$ cat src/rtl/sdr_cmd_receive_gen_if.sv
// rtl/sdr_cmd_receive_gen_if.sv - UDP RX stream, reply/erase handshakes and EPCS FIFO write port
interface sdr_cmd_receive_gen_if #(
  parameter int FIFO_AW = 10
);
  logic [7:0]         udp_rx_data;
  logic               udp_rx_active;
  logic [15:0]        to_port;
  logic               broadcast;
  logic [47:0]        local_mac;
  logic               sending_sync;
  logic               discovery_ack;
  logic               erase_ack;
  logic [FIFO_AW-1:0] fifo_wrused;
  logic               discovery_reply;
  logic               erase;
  logic               seq_error;
  logic               set_ip;
  logic [31:0]        assign_ip;
  logic [31:0]        num_blocks;
  logic [31:0]        sequence_number;
  logic               fifo_wr;
  logic [7:0]         fifo_data;
  logic               pkt_drop;

  modport master (
    output udp_rx_data, udp_rx_active, to_port, broadcast, local_mac,
           sending_sync, discovery_ack, erase_ack, fifo_wrused,
    input  discovery_reply, erase, seq_error, set_ip, assign_ip, num_blocks,
           sequence_number, fifo_wr, fifo_data, pkt_drop
  );

  modport slave (
    input  udp_rx_data, udp_rx_active, to_port, broadcast, local_mac,
           sending_sync, discovery_ack, erase_ack, fifo_wrused,
    output discovery_reply, erase, seq_error, set_ip, assign_ip, num_blocks,
           sequence_number, fifo_wr, fifo_data, pkt_drop
  );
endinterface

$ cat src/rtl/sdr_cmd_receive_gen.sv
// rtl/sdr_cmd_receive_gen.sv - Protocol-2 command receiver: discovery, set-IP, erase, program
module sdr_cmd_receive_gen #(
  parameter logic [15:0] LISTEN_PORT = 16'd1024,
  parameter int          BLOCK_BYTES = 256,
  parameter int          FIFO_AW     = 10,
  parameter int          FIFO_DEPTH  = 1024,
  parameter int          ACK_TO_W    = 27
) (
  input logic                  rx_clock,
  input logic                  reset_n,
  sdr_cmd_receive_gen_if.slave bus
);
  typedef enum logic [2:0] {IDLE, HDR, DISC, SETIP, ERASE, PROG, TX, WAIT} state_e;

  localparam logic [15:0]        LAST_BYTE  = 16'(8 + BLOCK_BYTES);
  localparam logic [FIFO_AW:0]   DROP_LEVEL = (FIFO_AW+1)'(FIFO_DEPTH - BLOCK_BYTES);
  // Request drops on the edge where its timer would reach all-ones.
  localparam logic [ACK_TO_W-1:0] TO_LAST   = {{(ACK_TO_W-1){1'b1}}, 1'b0};

  state_e              state_q;
  logic [15:0]         cnt_q;
  logic [31:0]         seq_shift_q, last_prog_q, sequence_number_q, assign_ip_q, num_blocks_q;
  logic                first_prog_q, seq_error_q, set_ip_q, disc_q, erase_q;
  logic                fifo_wr_q, pkt_drop_q;
  logic [7:0]          fifo_data_q;
  logic [ACK_TO_W-1:0] disc_tmr_q, erase_tmr_q;

  logic       active, at_cmd, disc_req, erase_req, over_full;
  logic [7:0] rx_byte, mac_byte;

  assign active    = bus.udp_rx_active;
  assign rx_byte   = bus.udp_rx_data;
  assign at_cmd    = (state_q == HDR) && active && (cnt_q == 16'd4);
  assign disc_req  = at_cmd && (rx_byte == 8'd2);
  assign erase_req = at_cmd && (rx_byte == 8'd4) && !bus.broadcast;
  assign over_full = {1'b0, bus.fifo_wrused} > DROP_LEVEL;

  always_comb begin
    mac_byte = 8'h00;
    case (cnt_q[3:0])
      4'd5:    mac_byte = bus.local_mac[47:40];
      4'd6:    mac_byte = bus.local_mac[39:32];
      4'd7:    mac_byte = bus.local_mac[31:24];
      4'd8:    mac_byte = bus.local_mac[23:16];
      4'd9:    mac_byte = bus.local_mac[15:8];
      4'd10:   mac_byte = bus.local_mac[7:0];
      default: mac_byte = 8'h00;
    endcase
  end

  always_ff @(posedge rx_clock or negedge reset_n) begin
    if (!reset_n) begin
      state_q           <= IDLE;
      cnt_q             <= 16'd0;
      seq_shift_q       <= 32'd0;
      last_prog_q       <= 32'd0;
      sequence_number_q <= 32'd0;
      assign_ip_q       <= 32'd0;
      num_blocks_q      <= 32'd0;
      first_prog_q      <= 1'b1;
      seq_error_q       <= 1'b0;
      set_ip_q          <= 1'b0;
      disc_q            <= 1'b0;
      erase_q           <= 1'b0;
      fifo_wr_q         <= 1'b0;
      pkt_drop_q        <= 1'b0;
      fifo_data_q       <= 8'd0;
      disc_tmr_q        <= '0;
      erase_tmr_q       <= '0;
    end else begin
      fifo_wr_q  <= 1'b0;
      pkt_drop_q <= 1'b0;
      if (active && cnt_q != 16'hFFFF) cnt_q <= cnt_q + 16'd1;

      case (state_q)
        IDLE: if (active && bus.to_port == LISTEN_PORT) begin
          seq_shift_q <= {seq_shift_q[23:0], rx_byte};
          cnt_q       <= 16'd1;
          state_q     <= HDR;
        end
        HDR: begin
          if (!active) state_q <= IDLE;
          else if (cnt_q < 16'd4) seq_shift_q <= {seq_shift_q[23:0], rx_byte};
          else begin
            state_q <= WAIT;
            case (rx_byte)
              8'd2: begin
                state_q           <= DISC;
                sequence_number_q <= seq_shift_q;
              end
              8'd3: if (bus.broadcast) begin
                state_q           <= SETIP;
                sequence_number_q <= seq_shift_q;
              end
              8'd4: if (!bus.broadcast) begin
                state_q           <= ERASE;
                sequence_number_q <= seq_shift_q;
              end
              8'd5: if (!bus.broadcast) begin
                if (over_full) pkt_drop_q <= 1'b1;
                else begin
                  state_q           <= PROG;
                  sequence_number_q <= seq_shift_q;
                  last_prog_q       <= seq_shift_q;
                  first_prog_q      <= 1'b0;
                  if (!first_prog_q && seq_shift_q != last_prog_q + 32'd1) seq_error_q <= 1'b1;
                end
              end
              default: state_q <= WAIT;
            endcase
          end
        end
        DISC, ERASE: state_q <= active ? TX : IDLE;
        SETIP: begin
          if (!active) state_q <= IDLE;
          else if (cnt_q <= 16'd10) begin
            if (rx_byte != mac_byte) state_q <= WAIT;
          end else begin
            assign_ip_q <= {assign_ip_q[23:0], rx_byte};
            if (cnt_q == 16'd14) begin
              set_ip_q <= 1'b1;
              state_q  <= WAIT;
            end
          end
        end
        PROG: begin
          if (!active) state_q <= IDLE;
          else if (cnt_q <= 16'd8) num_blocks_q <= {num_blocks_q[23:0], rx_byte};
          else begin
            fifo_wr_q   <= 1'b1;
            fifo_data_q <= rx_byte;
            if (cnt_q == LAST_BYTE) state_q <= WAIT;
          end
        end
        TX:      if (!bus.sending_sync && !active) state_q <= IDLE;
        WAIT:    if (!active) state_q <= IDLE;
        default: state_q <= IDLE;
      endcase

      // Handshakes run independently of the packet parser once raised.
      if (disc_q) begin
        disc_tmr_q <= disc_tmr_q + 1'b1;
        if (bus.discovery_ack || disc_tmr_q == TO_LAST) disc_q <= 1'b0;
      end else if (disc_req) begin
        disc_q     <= 1'b1;
        disc_tmr_q <= '0;
      end

      if (erase_q) begin
        erase_tmr_q <= erase_tmr_q + 1'b1;
        if (bus.erase_ack || erase_tmr_q == TO_LAST) erase_q <= 1'b0;
      end else if (erase_req) begin
        erase_q      <= 1'b1;
        erase_tmr_q  <= '0;
        first_prog_q <= 1'b1;
        seq_error_q  <= 1'b0;
      end
    end
  end

  assign bus.discovery_reply = disc_q;
  assign bus.erase           = erase_q;
  assign bus.seq_error       = seq_error_q;
  assign bus.set_ip          = set_ip_q;
  assign bus.assign_ip       = assign_ip_q;
  assign bus.num_blocks      = num_blocks_q;
  assign bus.sequence_number = sequence_number_q;
  assign bus.fifo_wr         = fifo_wr_q;
  assign bus.fifo_data       = fifo_data_q;
  assign bus.pkt_drop        = pkt_drop_q;
endmodule

$ cat src/flat_wrapper.sv
// flat-port wrapper written by rule: the top's interface ports become plain ports
module sdr_cmd_receive_gen_flat 
#(
  parameter logic [15:0] LISTEN_PORT = 16'd1024,
  parameter int          BLOCK_BYTES = 256,
  parameter int          FIFO_AW     = 10,
  parameter int          FIFO_DEPTH  = 1024,
  parameter int          ACK_TO_W    = 27
)
  (rx_clock, reset_n, bus_udp_rx_data, bus_udp_rx_active, bus_to_port, bus_broadcast, bus_local_mac, bus_sending_sync, bus_discovery_ack, bus_erase_ack, bus_fifo_wrused, bus_discovery_reply, bus_erase, bus_seq_error, bus_set_ip, bus_assign_ip, bus_num_blocks, bus_sequence_number, bus_fifo_wr, bus_fifo_data, bus_pkt_drop);
  sdr_cmd_receive_gen_if #(.FIFO_AW(FIFO_AW)) bus_i ();
  input logic rx_clock;
  input logic reset_n;
  input wire logic [$bits(bus_i.udp_rx_data)-1:0] bus_udp_rx_data;
  input wire logic [$bits(bus_i.udp_rx_active)-1:0] bus_udp_rx_active;
  input wire logic [$bits(bus_i.to_port)-1:0] bus_to_port;
  input wire logic [$bits(bus_i.broadcast)-1:0] bus_broadcast;
  input wire logic [$bits(bus_i.local_mac)-1:0] bus_local_mac;
  input wire logic [$bits(bus_i.sending_sync)-1:0] bus_sending_sync;
  input wire logic [$bits(bus_i.discovery_ack)-1:0] bus_discovery_ack;
  input wire logic [$bits(bus_i.erase_ack)-1:0] bus_erase_ack;
  input wire logic [$bits(bus_i.fifo_wrused)-1:0] bus_fifo_wrused;
  output wire logic [$bits(bus_i.discovery_reply)-1:0] bus_discovery_reply;
  output wire logic [$bits(bus_i.erase)-1:0] bus_erase;
  output wire logic [$bits(bus_i.seq_error)-1:0] bus_seq_error;
  output wire logic [$bits(bus_i.set_ip)-1:0] bus_set_ip;
  output wire logic [$bits(bus_i.assign_ip)-1:0] bus_assign_ip;
  output wire logic [$bits(bus_i.num_blocks)-1:0] bus_num_blocks;
  output wire logic [$bits(bus_i.sequence_number)-1:0] bus_sequence_number;
  output wire logic [$bits(bus_i.fifo_wr)-1:0] bus_fifo_wr;
  output wire logic [$bits(bus_i.fifo_data)-1:0] bus_fifo_data;
  output wire logic [$bits(bus_i.pkt_drop)-1:0] bus_pkt_drop;
  assign bus_i.udp_rx_data = bus_udp_rx_data;
  assign bus_i.udp_rx_active = bus_udp_rx_active;
  assign bus_i.to_port = bus_to_port;
  assign bus_i.broadcast = bus_broadcast;
  assign bus_i.local_mac = bus_local_mac;
  assign bus_i.sending_sync = bus_sending_sync;
  assign bus_i.discovery_ack = bus_discovery_ack;
  assign bus_i.erase_ack = bus_erase_ack;
  assign bus_i.fifo_wrused = bus_fifo_wrused;
  assign bus_discovery_reply = bus_i.discovery_reply;
  assign bus_erase = bus_i.erase;
  assign bus_seq_error = bus_i.seq_error;
  assign bus_set_ip = bus_i.set_ip;
  assign bus_assign_ip = bus_i.assign_ip;
  assign bus_num_blocks = bus_i.num_blocks;
  assign bus_sequence_number = bus_i.sequence_number;
  assign bus_fifo_wr = bus_i.fifo_wr;
  assign bus_fifo_data = bus_i.fifo_data;
  assign bus_pkt_drop = bus_i.pkt_drop;
  sdr_cmd_receive_gen #(.LISTEN_PORT(LISTEN_PORT), .BLOCK_BYTES(BLOCK_BYTES), .FIFO_AW(FIFO_AW), .FIFO_DEPTH(FIFO_DEPTH), .ACK_TO_W(ACK_TO_W)) u_core (.rx_clock(rx_clock), .reset_n(reset_n), .bus(bus_i));
endmodule
$ cat config.mk
export PLATFORM = asap7
export DESIGN_NAME = sdr_cmd_receive_gen_flat
export DESIGN_NICKNAME = d
export VERILOG_FILES = /design/src/rtl/sdr_cmd_receive_gen_if.sv /design/src/rtl/sdr_cmd_receive_gen.sv /design/src/flat_wrapper.sv
export SDC_FILE = /design/constraint.sdc
export NUM_CORES = 1
export LEC_CHECK = 0
export BUFFER_PORTS_ARGS = -buffer_cell BUFx2_ASAP7_75t_R
export CORE_ASPECT_RATIO = 1.2
export CORE_UTILIZATION = 53
export CORNER = BC
export CTS_CLUSTER_DIAMETER = 50
export DETAILED_ROUTE_END_ITERATION = 8
export PLACE_DENSITY_LB_ADDON = 0.15
export SLEW_MARGIN = 20
export SYNTH_ARGS = -nofsm -noshare
export SYNTH_HDL_FRONTEND = slang
export SYNTH_SLANG_ARGS = --single-unit
$ cat constraint.sdc
# times in ps, capacitances in fF
create_clock -name rx_clock -period 300 [get_ports rx_clock]
set_input_delay 75 -clock rx_clock [delete_from_list [all_inputs] [get_ports rx_clock]]
set_output_delay 75 -clock rx_clock [all_outputs]
set_load 1 [all_outputs]
# Yosys cells after proc, flatten, opt, wreduce, memory -nomap -nowiden
# Index checks and enable logic that the tools add are counted.
# totals
ff_bits	248
input_bits	89
output_inout_bits	110
elab_cells	167
# op_classes
n_addsub	4
order_cmp	4
n_eq_ne	40
n_mux	68
bitwise_logic	5
n_reduce_logical	29
# ops
operator	count
two-way mux 32 bit	7
one-hot mux 32 bit (4 select lines)	1
two-way mux 27 bit	4
one-hot mux 32 bit (2 select lines)	1
adder 27 x 1 -> 27 bit (second input constant)	2
== test 27 bit (second input constant)	2
two-way mux 16 bit	3
one-hot mux 8 bit (6 select lines)	1
two-way mux 3 bit	15
adder 32 x 1 -> 32 bit (second input constant)	1
<= comparator 16 x 4 -> 1 bit (second input constant)	2
two-way mux 1 bit	32
inequality test 32 bit	1
one-hot mux 3 bit (7 select lines)	1
adder 16 x 1 -> 16 bit (second input constant)	1
== test 16 x 11 -> 1 bit (second input constant)	1
== test 16 x 3 -> 1 bit (second input constant)	1
== test 16 x 4 -> 1 bit (second input constant)	1
== test 16 x 9 -> 1 bit (second input constant)	1
== test 8 x 2 -> 1 bit (second input constant)	2
== test 8 x 3 -> 1 bit (second input constant)	2
less-than comparator 16 x 3 -> 1 bit (second input constant)	1
inequality test 16 bit (second input constant)	1
AND reduction 8 bit	2
26 further kinds	64

# Logic depth before layout (Yosys ltp)
# Gate-level depths: netlist (run 1).
# logic_depth
depth_word	12
mapped_depth	10
mapped_depth_nobuf	8

# Worst setup path after synthesis (run 1)
# OpenSTA, ideal clock, no wires.
# synth_path
path_type	register to register
start	register u_core.last_prog_q[1]
end	register u_core.seq_error_q, in the netlist u_core.bus.seq_error
setup_ps	5.2
arrival_time_ps	311.8
t_required_ps	294.8
path_slack_ps	-17.0
path_stages_with_launch	10
path_buffers	1
period_less_slack_ps	317.0
path_cell_list	DFFASRHQNx1 > OR5x2 > OR5x1 > BUFx6f > OR3x2 > OR3x2 > OR5x1 > XNOR2x1 > OR5x1 > OA21x2
# synth_via
elab_chain_cells	12
# synth_lines
item	line_no	text
from (decl)	sdr_cmd_receive_gen.sv:22	logic [31:0] seq_shift_q, last_prog_q, sequence_number_q, assign_ip_q, num_blocks_q;
from (signal assigned)	sdr_cmd_receive_gen.sv:104	last_prog_q <= seq_shift_q;
adder 32 x 1 -> 32 bit (*)	sdr_cmd_receive_gen.sv:106	if (!first_prog_q && seq_shift_q != last_prog_q + 32'd1) seq_error_q <= 1'b1;
inequality test 32 bit (*)	sdr_cmd_receive_gen.sv:106	
logical AND 1 bit (*)	sdr_cmd_receive_gen.sv:106	
two-way mux 1 bit (*)	sdr_cmd_receive_gen.sv:106	
two-way mux 1 bit (*)	sdr_cmd_receive_gen.sv:100	if (over_full) pkt_drop_q <= 1'b1;
two-way mux 1 bit (*)	sdr_cmd_receive_gen.sv:99	8'd5: if (!bus.broadcast) begin
two-way mux 1 bit (*)	sdr_cmd_receive_gen.sv:86	case (rx_byte)
two-way mux 1 bit (*)	sdr_cmd_receive_gen.sv:83	else if (cnt_q < 16'd4) seq_shift_q <= {seq_shift_q[23:0], rx_byte};
two-way mux 1 bit (*)	sdr_cmd_receive_gen.sv:82	if (!active) state_q <= IDLE;
two-way mux 1 bit (*)	sdr_cmd_receive_gen.sv:75	case (state_q)
two-way mux 1 bit	sdr_cmd_receive_gen.sv:152	end else if (erase_req) begin
two-way mux 1 bit (*)	sdr_cmd_receive_gen.sv:149	if (erase_q) begin
to (signal assigned)	sdr_cmd_receive_gen.sv:61	seq_error_q <= 1'b0;
to (signal assigned)	sdr_cmd_receive_gen.sv:106	
to (signal assigned)	sdr_cmd_receive_gen.sv:156	seq_error_q <= 1'b0;
to (decl)	sdr_cmd_receive_gen.sv:23	logic first_prog_q, seq_error_q, set_ip_q, disc_q, erase_q;
# Every way passes the cells marked *; elsewhere a longest branch is shown, timed or not.
# A chain may end at the register's enable or synchronous reset.

# Worst setup path after layout (run 1)
# layout_path
start	register u_core.last_prog_q[4]
end	register u_core.seq_error_q, in the netlist u_core.bus.seq_error
# The elaborated chain is that of the path after synthesis.

==> results.yml, run 1 <==
grt:
  grt_pass1_wl_um: 6650
  grt_pass1_vias: 13367
  grt_use_total: 0.111
  grt_max_degree: 65
  grt-ovfl-total: 0
timing:
  fin_crit_sh: 0.989
  clock_skew_ps: 6.24
  hold_viol_final: 0
  clock.fmax_ghz: 3.37
  fin_setup_tns_ps: 0
  rsz0062_at_grt: "false"
  slew_viol_final: 0
  tightest_slew_ps: 173
  whs_ps: 15.7
  relSlewSlack: 0.458
  setup_viol: 0
  period_needed_ps: 297
synthesis:
  synth.avg_cell_area_sq_um: 0.144
  syn-cell-area_sq_um: 197
  ys_warn_count: 1
  synth_top_cell_by_area: "DFFASRHQNx1"
  synth.area.top_cells: "DFFASRHQNx1 48%, OA21x2 5.9%, NAND2x1 5.2%, INVx1 4.3%, AND2x2 3.8%"
  synthCells: 1366
  synthFlopType: "DFFASRHQNx1"
  ys_seq_area_frac: 0.478
  yosysUniqueCellTypes: 40
  synth_top_area_frac: 0.478
  ys_seq_elements: 248
  async_flop_share: 1.00
clock_network:
  numCtsBuffers: 28
  clockBufferDepth: 3
  cts.sinks: 248
  cts_root_buffer: "BUFx4"
  clk_latency_ps: 76
  cts_tree: "built"
  clk_pin_slew_ps: 13
  htree_levels: 1
die:
  ioPinCount: 199
  dieWidth_um: 19.6
  die_area_sq_um: 453
  rows: 77
  start_util: 0.539
  die_h_um: 23.1
  core_sq_um: 365
setup_path:
  r2r-start: "u_core.last_prog_q[4]"
  critPathArrivalTime_ps: 367
  rr_endpoint: "u_core.bus.seq_error"
  regToRegSetupSlack_ps: 3
  reg2regPathDepth: 9
  crit_path_start: "u_core.last_prog_q[4]"
  path_class: "reg2reg"
  cp-end-kind: "register"
  cp_max_fo: 10
  startpoint_type: "register"
  crit_end: "u_core.bus.seq_error"
  required_ps: 370
pwr:
  leakagePower_nw: 139
  peakVddDrop_mv: 4.80
  totalPowerFinal_mw: 4.38
  powerDensity_mw_per_mm2: 18200
placement:
  port_buffers: 198
  dp_hpwl_um: 3220
  gp_congestion: 0.569
cells_and_area:
  area_growth_pct: 22.1
  fin_nets: 1974
  drive_above_1_share: 0.350
  nFillCells: 2002
  diodes: 0
  layout_common_cells: "248 x DFFASRHQNx1, 248 x TIEHIx1, 207 x BUFx2"
  ff_latch_area_sq_um: 94.0
  multiInputGateArea_sq_um: 89.6
detailed_routing:
  routed_wl_um: 4160
  wl_per_cell_um: 2.02
  route.detailed.drc: 0
  drtPass1Iterations: 4
  vias: 14227
  drtIter0Drc: 328
  viasPerCell: 6.91
  ant_nets: 0
run_status:
  status: "finished, final reports clean"
job:
  max_cap_violations: 0
worst_hold_path:
  hold_class: "in2async"
-- metrics by stage --
step / cells / cell area [sq um] / utilization / setup slack (ps)
final: 2058 / 240 / 0.659 / 3.27
after global routing: 2058 / 240 / 0.659 / 0.415
after CTS: 2055 / 240 / 0.658 / 3.58
after detailed placement: 2006 / 232 / 0.637 / -14.3
after global placement: 2006 / 232 / 0.637 / -11.8
after floorplan: 1613 / 208 / - / -5.49
-- Yosys cell counts, types with 13 or more instances --
master	count
AO21x1	76
AND3x1	50
XNOR2x2	32
OR5x1	28
AND2x2	85
NAND2x1	118
OA21x2	114
OAI21x1	25
OR4x1	38
XOR2x2	25
OR3x1	55
BUFx2	64
AOI21x1	55
NOR2x1	32
AOI22x1	13
INVx1	195
AO22x1	16
DFFASRHQNx1	248
OR2x2	22
AND4x1	15
-- final cells by class --
type                            count  share of cell area
Clock inverter                      1            0.000425
Tap cell                          154              0.0187
Timing Repair Buffer              307               0.105
Clock buffer                       48              0.0312
Sequential cell                   248               0.391
Tie cell                          248              0.0451
Multi-Input combinational cell    857               0.373
Inverter                          195              0.0355
-- flip-flops by register name, summed over array words and instances (netlist names) --
| signal | count |
|---|---|
| u_core.bus.fifo_data | 8 |
| u_core.disc_tmr_q | 27 |
| u_core.bus.pkt_drop | 1 |
| u_core.bus.set_ip | 1 |
| u_core.seq_shift_q | 32 |
| u_core.bus.sequence_number | 32 |
| u_core.bus.assign_ip | 32 |
| u_core.cnt_q | 16 |
| u_core.bus.num_blocks | 32 |
| u_core.bus.fifo_wr | 1 |
| u_core.bus.seq_error | 1 |
| u_core.state_q | 3 |
| u_core.first_prog_q | 1 |
| u_core.last_prog_q | 32 |
| u_core.erase_tmr_q | 27 |
| u_core.bus.erase | 1 |
| u_core.bus.discovery_reply | 1 |
-- repair_timing --
| action | in CTS | in global routing |
|---|---|---|
| gates resized for setup | 1 | 1 |
| hold buffers | 0 | 1 |
| setup buffers | 0 | 2 |
| endpoints found under the hold margin | 0 | 1 |
| pin swaps | 0 | 1 |
| endpoints found under the setup margin | 1 | 2 |
-- worst max-delay path: stages, from the launching register on --
cell and delay [ps]:
DFFASRHQNx1 43, OR5x2 41, OR5x1 30, BUFx6f 17, OR3x2 32, OR3x2 28, OR5x1 31, XNOR2x1 17
OR5x1 31, OA21x2 17
-- layer usage --
metal  global-route usage  vias to the layer above  wire length [um]
M7                      0                        -                 0
M2                  0.246                     7917              1430
M5                 0.0247                        0               120
M6                      0                        0                 0
M3                  0.240                      801              2180
M4                 0.0329                      137               435
M1                      -                     5372                 -
-- power by group --
| part | internal (mW) | switching (mW) | total [mW] |
|---|---|---|---|
| Combinational | 0.908 | 0.735 | 1.64 |
| Sequential | 1.41 | 0.261 | 1.67 |
| Clock | 0.634 | 0.439 | 1.07 |
-- kinds of logic (layout without fill, tap and decap cells) --
group / Yosys count / in the layout / share of synthesized area
and+or+nand+nor: 463 / 463 / 0.219
other: 1 / 248 / 0.000222
DFF: 248 / 248 / 0.478
AOI/OAI and AO/OA: 334 / 334 / 0.186
xor gates and xnor gates: 60 / 60 / 0.0491
buffers and inverters: 260 / 551 / 0.0678
-- how the worst min path moves through the flow --
stage	from	to	slack, ps	depth (start not counted)
6_report	reset_n	u_core.bus.assign_ip[17]	16	2
5_1_grt	reset_n	u_core.bus.assign_ip[17]	12	2
4_1_cts	reset_n	u_core.bus.assign_ip[17]	5	1
3_5_place_dp	u_core.first_prog_q	u_core.first_prog_q	39	1
3_3_place_gp	u_core.first_prog_q	u_core.first_prog_q	38	1
2_1_floorplan	u_core.first_prog_q	u_core.first_prog_q	37	1
No activity file was read; power rests on OpenSTA's default activity.
==> run 2, diff against run 1 <==
Settings changed: SETUP_SLACK_MARGIN set to 40.0.
==> results.yml, run 2 (same netlist as run 1, synthesis figures left out) <==
placement:
  gp_congestion: 0.575
  dp_hpwl_um: 3160
  port_buffers: 198
  dp_worst_setup_slack_ps: -12.5
grt:
  grt_use_total: 0.112
  grt_pass1_wl_um: 6700
  grt-ovfl-total: 0
  grt_pass1_vias: 13414
  grt_max_degree: 66
die:
  dieWidth_um: 19.6
  die_h_um: 23.1
  die_area_sq_um: 453
  ioPinCount: 199
  rows: 77
  core_sq_um: 365
  start_util: 0.539
pwr:
  pwr-share-comb: 0.392
  p_int_mw: 2.92
  p_sw_frac: 0.332
  leakagePower_nw: 144
  peakVddDrop_mv: 5.63
  powerDensity_mw_per_mm2: 17900
  power_frac_seq: 0.379
  p_sw_mw: 1.45
  p_clk_frac: 0.229
clock_network:
  clockBufferDepth: 3
  clk_latency_ps: 76
  ctsHoldBuffers: 0
  cts_tree: "built"
  numCtsBuffers: 28
  htree_levels: 1
  cts_root_buffer: "BUFx4"
  clk_pin_slew_ps: 13
  cts.sinks: 248
setup_path:
  required_ps: 368
  r2r-start: "u_core.last_prog_q[3]"
  critPathArrivalTime_ps: 361
  cp-end-kind: "register"
  crit_path_start: "u_core.last_prog_q[3]"
  path_class: "reg2reg"
  cp_max_fo: 7
  startpoint_type: "register"
cells_and_area:
  diodes: 0
  drive_above_1_share: 0.376
  layout_common_cells: "248 x DFFASRHQNx1, 248 x TIEHIx1, 211 x BUFx2"
  fin_nets: 2013
  fin_util: 0.669
  area_growth_pct: 24.0
timing:
  hold_viol_final: 0
  tightest_slew_ps: 137
  setup_slack_ps: 7.00
  rsz0062_at_grt: "true"
  period_needed_ps: 293
  setup_viol: 0
  clock_skew_ps: 7.42
  relSlewSlack: 0.570
  fin_crit_sh: 0.977
  clock.fmax_ghz: 3.41
  slew_viol_final: 0
detailed_routing:
  route.detailed.drc: 0
  drtIter0Drc: 395
  wl_per_cell_um: 2.02
  routed_wl_um: 4230
  drtPass1Iterations: 4
  ant_nets: 0
  vias: 14332
  viasPerCell: 6.83
run_status:
  status: "finished, final reports clean"
job:
  max_cap_violations: 0
worst_hold_path:
  hold_class: "in2async"
==> run 2: cell count changes in the layout (fill, tap and decap cells not counted), sizes merged <==
cell	previous run	this run
INV	196	195
AND3	50	51
BUF	355	394
==> run 2: layout make-up <==
class	count	area [sq um]
multi-input cells	858	90.7
inverters	195	8.63
tie cells	248	10.8
flip-flops and latches	248	94.0
fillers	1993	121
repair buffers	345	28.3
clock buffers	49	6.98
well taps	154	4.49
==> run 2: worst paths after layout <==
check	to	slack, ps	depth (start not counted)
worst max-delay path	u_core.bus.seq_error	7	8
worst min-delay path	u_core.bus.assign_ip[27]	8	1
worst max register to register	u_core.bus.seq_error	7	8
worst min register to register	u_core.first_prog_q	39	1
max in group asynchronous	u_core.bus.sequence_number[23]	193	2
min in group rx_clock	u_core.bus.discovery_reply	20	3
==> run 2: worst max-delay path, stage by stage, from the launching register on <==
cell and delay [ps]:
DFFASRHQNx1 43, OR5x2 42, OR5x2 43, OR3x2 33, OR3x2 28, OR5x1 31, XNOR2x1 17, OR5x1 32
OA21x2 18
==> run 2: metrics by stage <==
step / total power [mW] / cell area (sq um) / setup TNS [ps] / hold slack, ps / cells
after floorplan: 2.92 / 209 / -5.49 / 36.8 / 1613
after global placement: 3.31 / 231 / -214 / 37.6 / 1992
after detailed placement: 3.32 / 231 / -279 / 38.4 / 1992
after CTS: 4.36 / 242 / 0 / 11.0 / 2072
after global routing: 4.51 / 244 / 0 / 5.49 / 2097
final: 4.38 / 244 / 0 / 8.23 / 2097
==> run 2: power by group through the flow <==
stage	Clock [mW]	Combinational, mW	Sequential, mW
2_1_floorplan	0	1.29	1.63
3_3_place_gp	0	1.62	1.69
3_5_place_dp	0	1.63	1.69
4_1_cts	1.01	1.69	1.66
5_1_grt	1.05	1.79	1.68
6_report	1.00	1.71	1.66
==> run 2: what timing repair did <==
action / 4_1_cts / 5_1_grt
cloned: 1 / 0
setup buffers: 30 / 25
resized for setup: 20 / 6
pin swaps: 14 / 15
endpoints found under the setup margin: 47 / 62
==> run 2: metal layers <==
layer  vias up  wire (um)  track usage
M1        5453          -            -
M3         760       2260        0.249
M4         136        395       0.0305
M2        7983       1450        0.240
M5           0        126       0.0251
M6           0          0            0
M7           -          0            0
==> run 3, diff against run 2 <==
Settings changed: CTS_CLUSTER_DIAMETER 50 to 30, GPL_TIMING_DRIVEN set to 0.
==> results.yml, run 3 (same netlist as run 1, synthesis figures left out) <==
setup_path:
  critPathArrivalTime_ps: 369
  cp_max_fo: 10
  startpoint_type: "register"
  required_ps: 372
  path_class: "reg2reg"
  cp-end-kind: "register"
timing:
  hold_viol_final: 0
  tightest_slew_ps: 216
  fin_setup_tns_ps: 0
  clock_skew_ps: 7.61
  setup_viol: 0
  slew_viol_final: 0
  rsz0062_at_grt: "true"
  period_needed_ps: 297
  clock.fmax_ghz: 3.37
  relSlewSlack: 0.325
  setup_slack_ps: 3.15
  fin_crit_sh: 0.989
detailed_routing:
  routed_wl_um: 4250
  wl_m4_um: 424
  ant_nets: 0
  m3_length_um: 2290
  vias: 14461
  wl_per_cell_um: 2.04
  viasPerCell: 6.93
  m2_length_um: 1420
  route.detailed.drc: 0
  drtPass1Iterations: 4
  drtIter0Drc: 334
clock_network:
  clockBufferDepth: 3
  clk_pin_slew_ps: 13
  numCtsBuffers: 28
  cts_root_buffer: "BUFx4"
  htree_levels: 1
  cts_tree: "built"
  clk_latency_ps: 77
  cts.sinks: 248
placement:
  dp_hpwl_um: 3130
  dp_worst_setup_slack_ps: -35.9
  gp_congestion: 0.594
  port_buffers: 196
run_status:
  status: "finished, final reports clean"
die:
  rows: 77
  dieWidth_um: 19.6
  die_h_um: 23.1
  core_sq_um: 365
  ioPinCount: 199
  die_area_sq_um: 453
  start_util: 0.539
job:
  max_cap_violations: 0
cells_and_area:
  layout_common_cells: "248 x DFFASRHQNx1, 248 x TIEHIx1, 222 x BUFx2"
  drive_above_1_share: 0.371
  fin_nets: 2005
  nFillCells: 1935
  diodes: 0
  area_growth_pct: 24.7
grt:
  grt_use_total: 0.113
  grt_max_degree: 99
  grt-ovfl-total: 0
  grt_pass1_wl_um: 6790
  grt_pass1_vias: 13636
worst_hold_path:
  hold_class: "in2async"
pwr:
  peakVddDrop_mv: 4.73
  powerDensity_mw_per_mm2: 18300
  leakagePower_nw: 147
## run 3: cell types whose count changed in the layout (fill, tap and decap cells not counted), sizes merged
cell  change
INV       +1
BUF      -10
AND3      -1
## run 3: power breakdown
group,internal (mW),switching [mW]
Sequential,1.41,0.242
Combinational,0.957,0.775
Clock,0.662,0.442
Total,3.03,1.46
## run 3: area by class of cell
type	count	area (sq um)	share of cell area
Tap cell	154	4.49	0.0183
Clock buffer	46	7.67	0.0313
Buffer	65	7.48	0.0305
Inverter	195	8.68	0.0354
Multi-Input combinational cell	857	90.1	0.367
Sequential cell	248	94.0	0.383
Clock inverter	1	0.0875	0.000357
Tie cell	248	10.8	0.0442
Timing Repair Buffer	273	22.0	0.0896
## run 3: path summary, 6_finish.rpt
| kind | end | cells past startpoint | slack (ps) | start |
|---|---|---|---|---|
| hold / removal | u_core.bus.assign_ip[24] | 2 | 9 | reset_n |
| hold reg to reg | u_core.first_prog_q | 1 | 39 | u_core.first_prog_q |
| min in group rx_clock | u_core.bus.discovery_reply | 3 | 18 | bus_discovery_ack |
| setup reg to reg | u_core.bus.seq_error | 9 | 3 | u_core.last_prog_q[1] |
| setup / recovery | u_core.bus.seq_error | 9 | 3 | u_core.last_prog_q[1] |
| max in group asynchronous | u_core.first_prog_q | 3 | 144 | reset_n |
## run 3: layer usage
layer / vias up / global-route usage / part of all wire
M2: 8073 / 0.241 / 0.33
M3: 821 / 0.253 / 0.54
M4: 136 / 0.0332 / 0.10
M7: - / 0 / 0
M5: 0 / 0.0238 / 0.027
M1: 5431 / - / -
M6: 0 / 0 / 0
## run 3: repair_timing
| action | in CTS | in global routing |
|---|---|---|
| endpoints found under the hold margin | 0 | 5 |
| hold buffers | 0 | 1 |
| setup buffers | 53 | 19 |
| resized for setup | 44 | 23 |
| setup endpoints to repair | 84 | 85 |
| pin swaps | 27 | 12 |
| cloned | 1 | 1 |
## run 3: per-stage QoR
step	instance area [sq um]	hold WS, ps	std cells	util	power (mW)
6_report	245	9.26	2087	0.672	4.48
5_1_grt	245	10.0	2087	0.672	4.62
4_1_cts	243	3.70	2066	0.665	4.48
3_5_place_dp	229	38.8	1965	0.627	3.30
3_3_place_gp	228	37.9	1963	0.625	3.30
2_1_floorplan	209	36.8	1613	-	2.92
## run 3: worst max-delay path, stage by stage, from the launching register on
cell	delay, ps
DFFASRHQNx1	44
OR5x2	42
OR5x1	30
BUFx6f	17
OR3x2	32
OR3x2	28
OR5x1	31
XNOR2x1	17
OR5x1	32
OA21x2	17
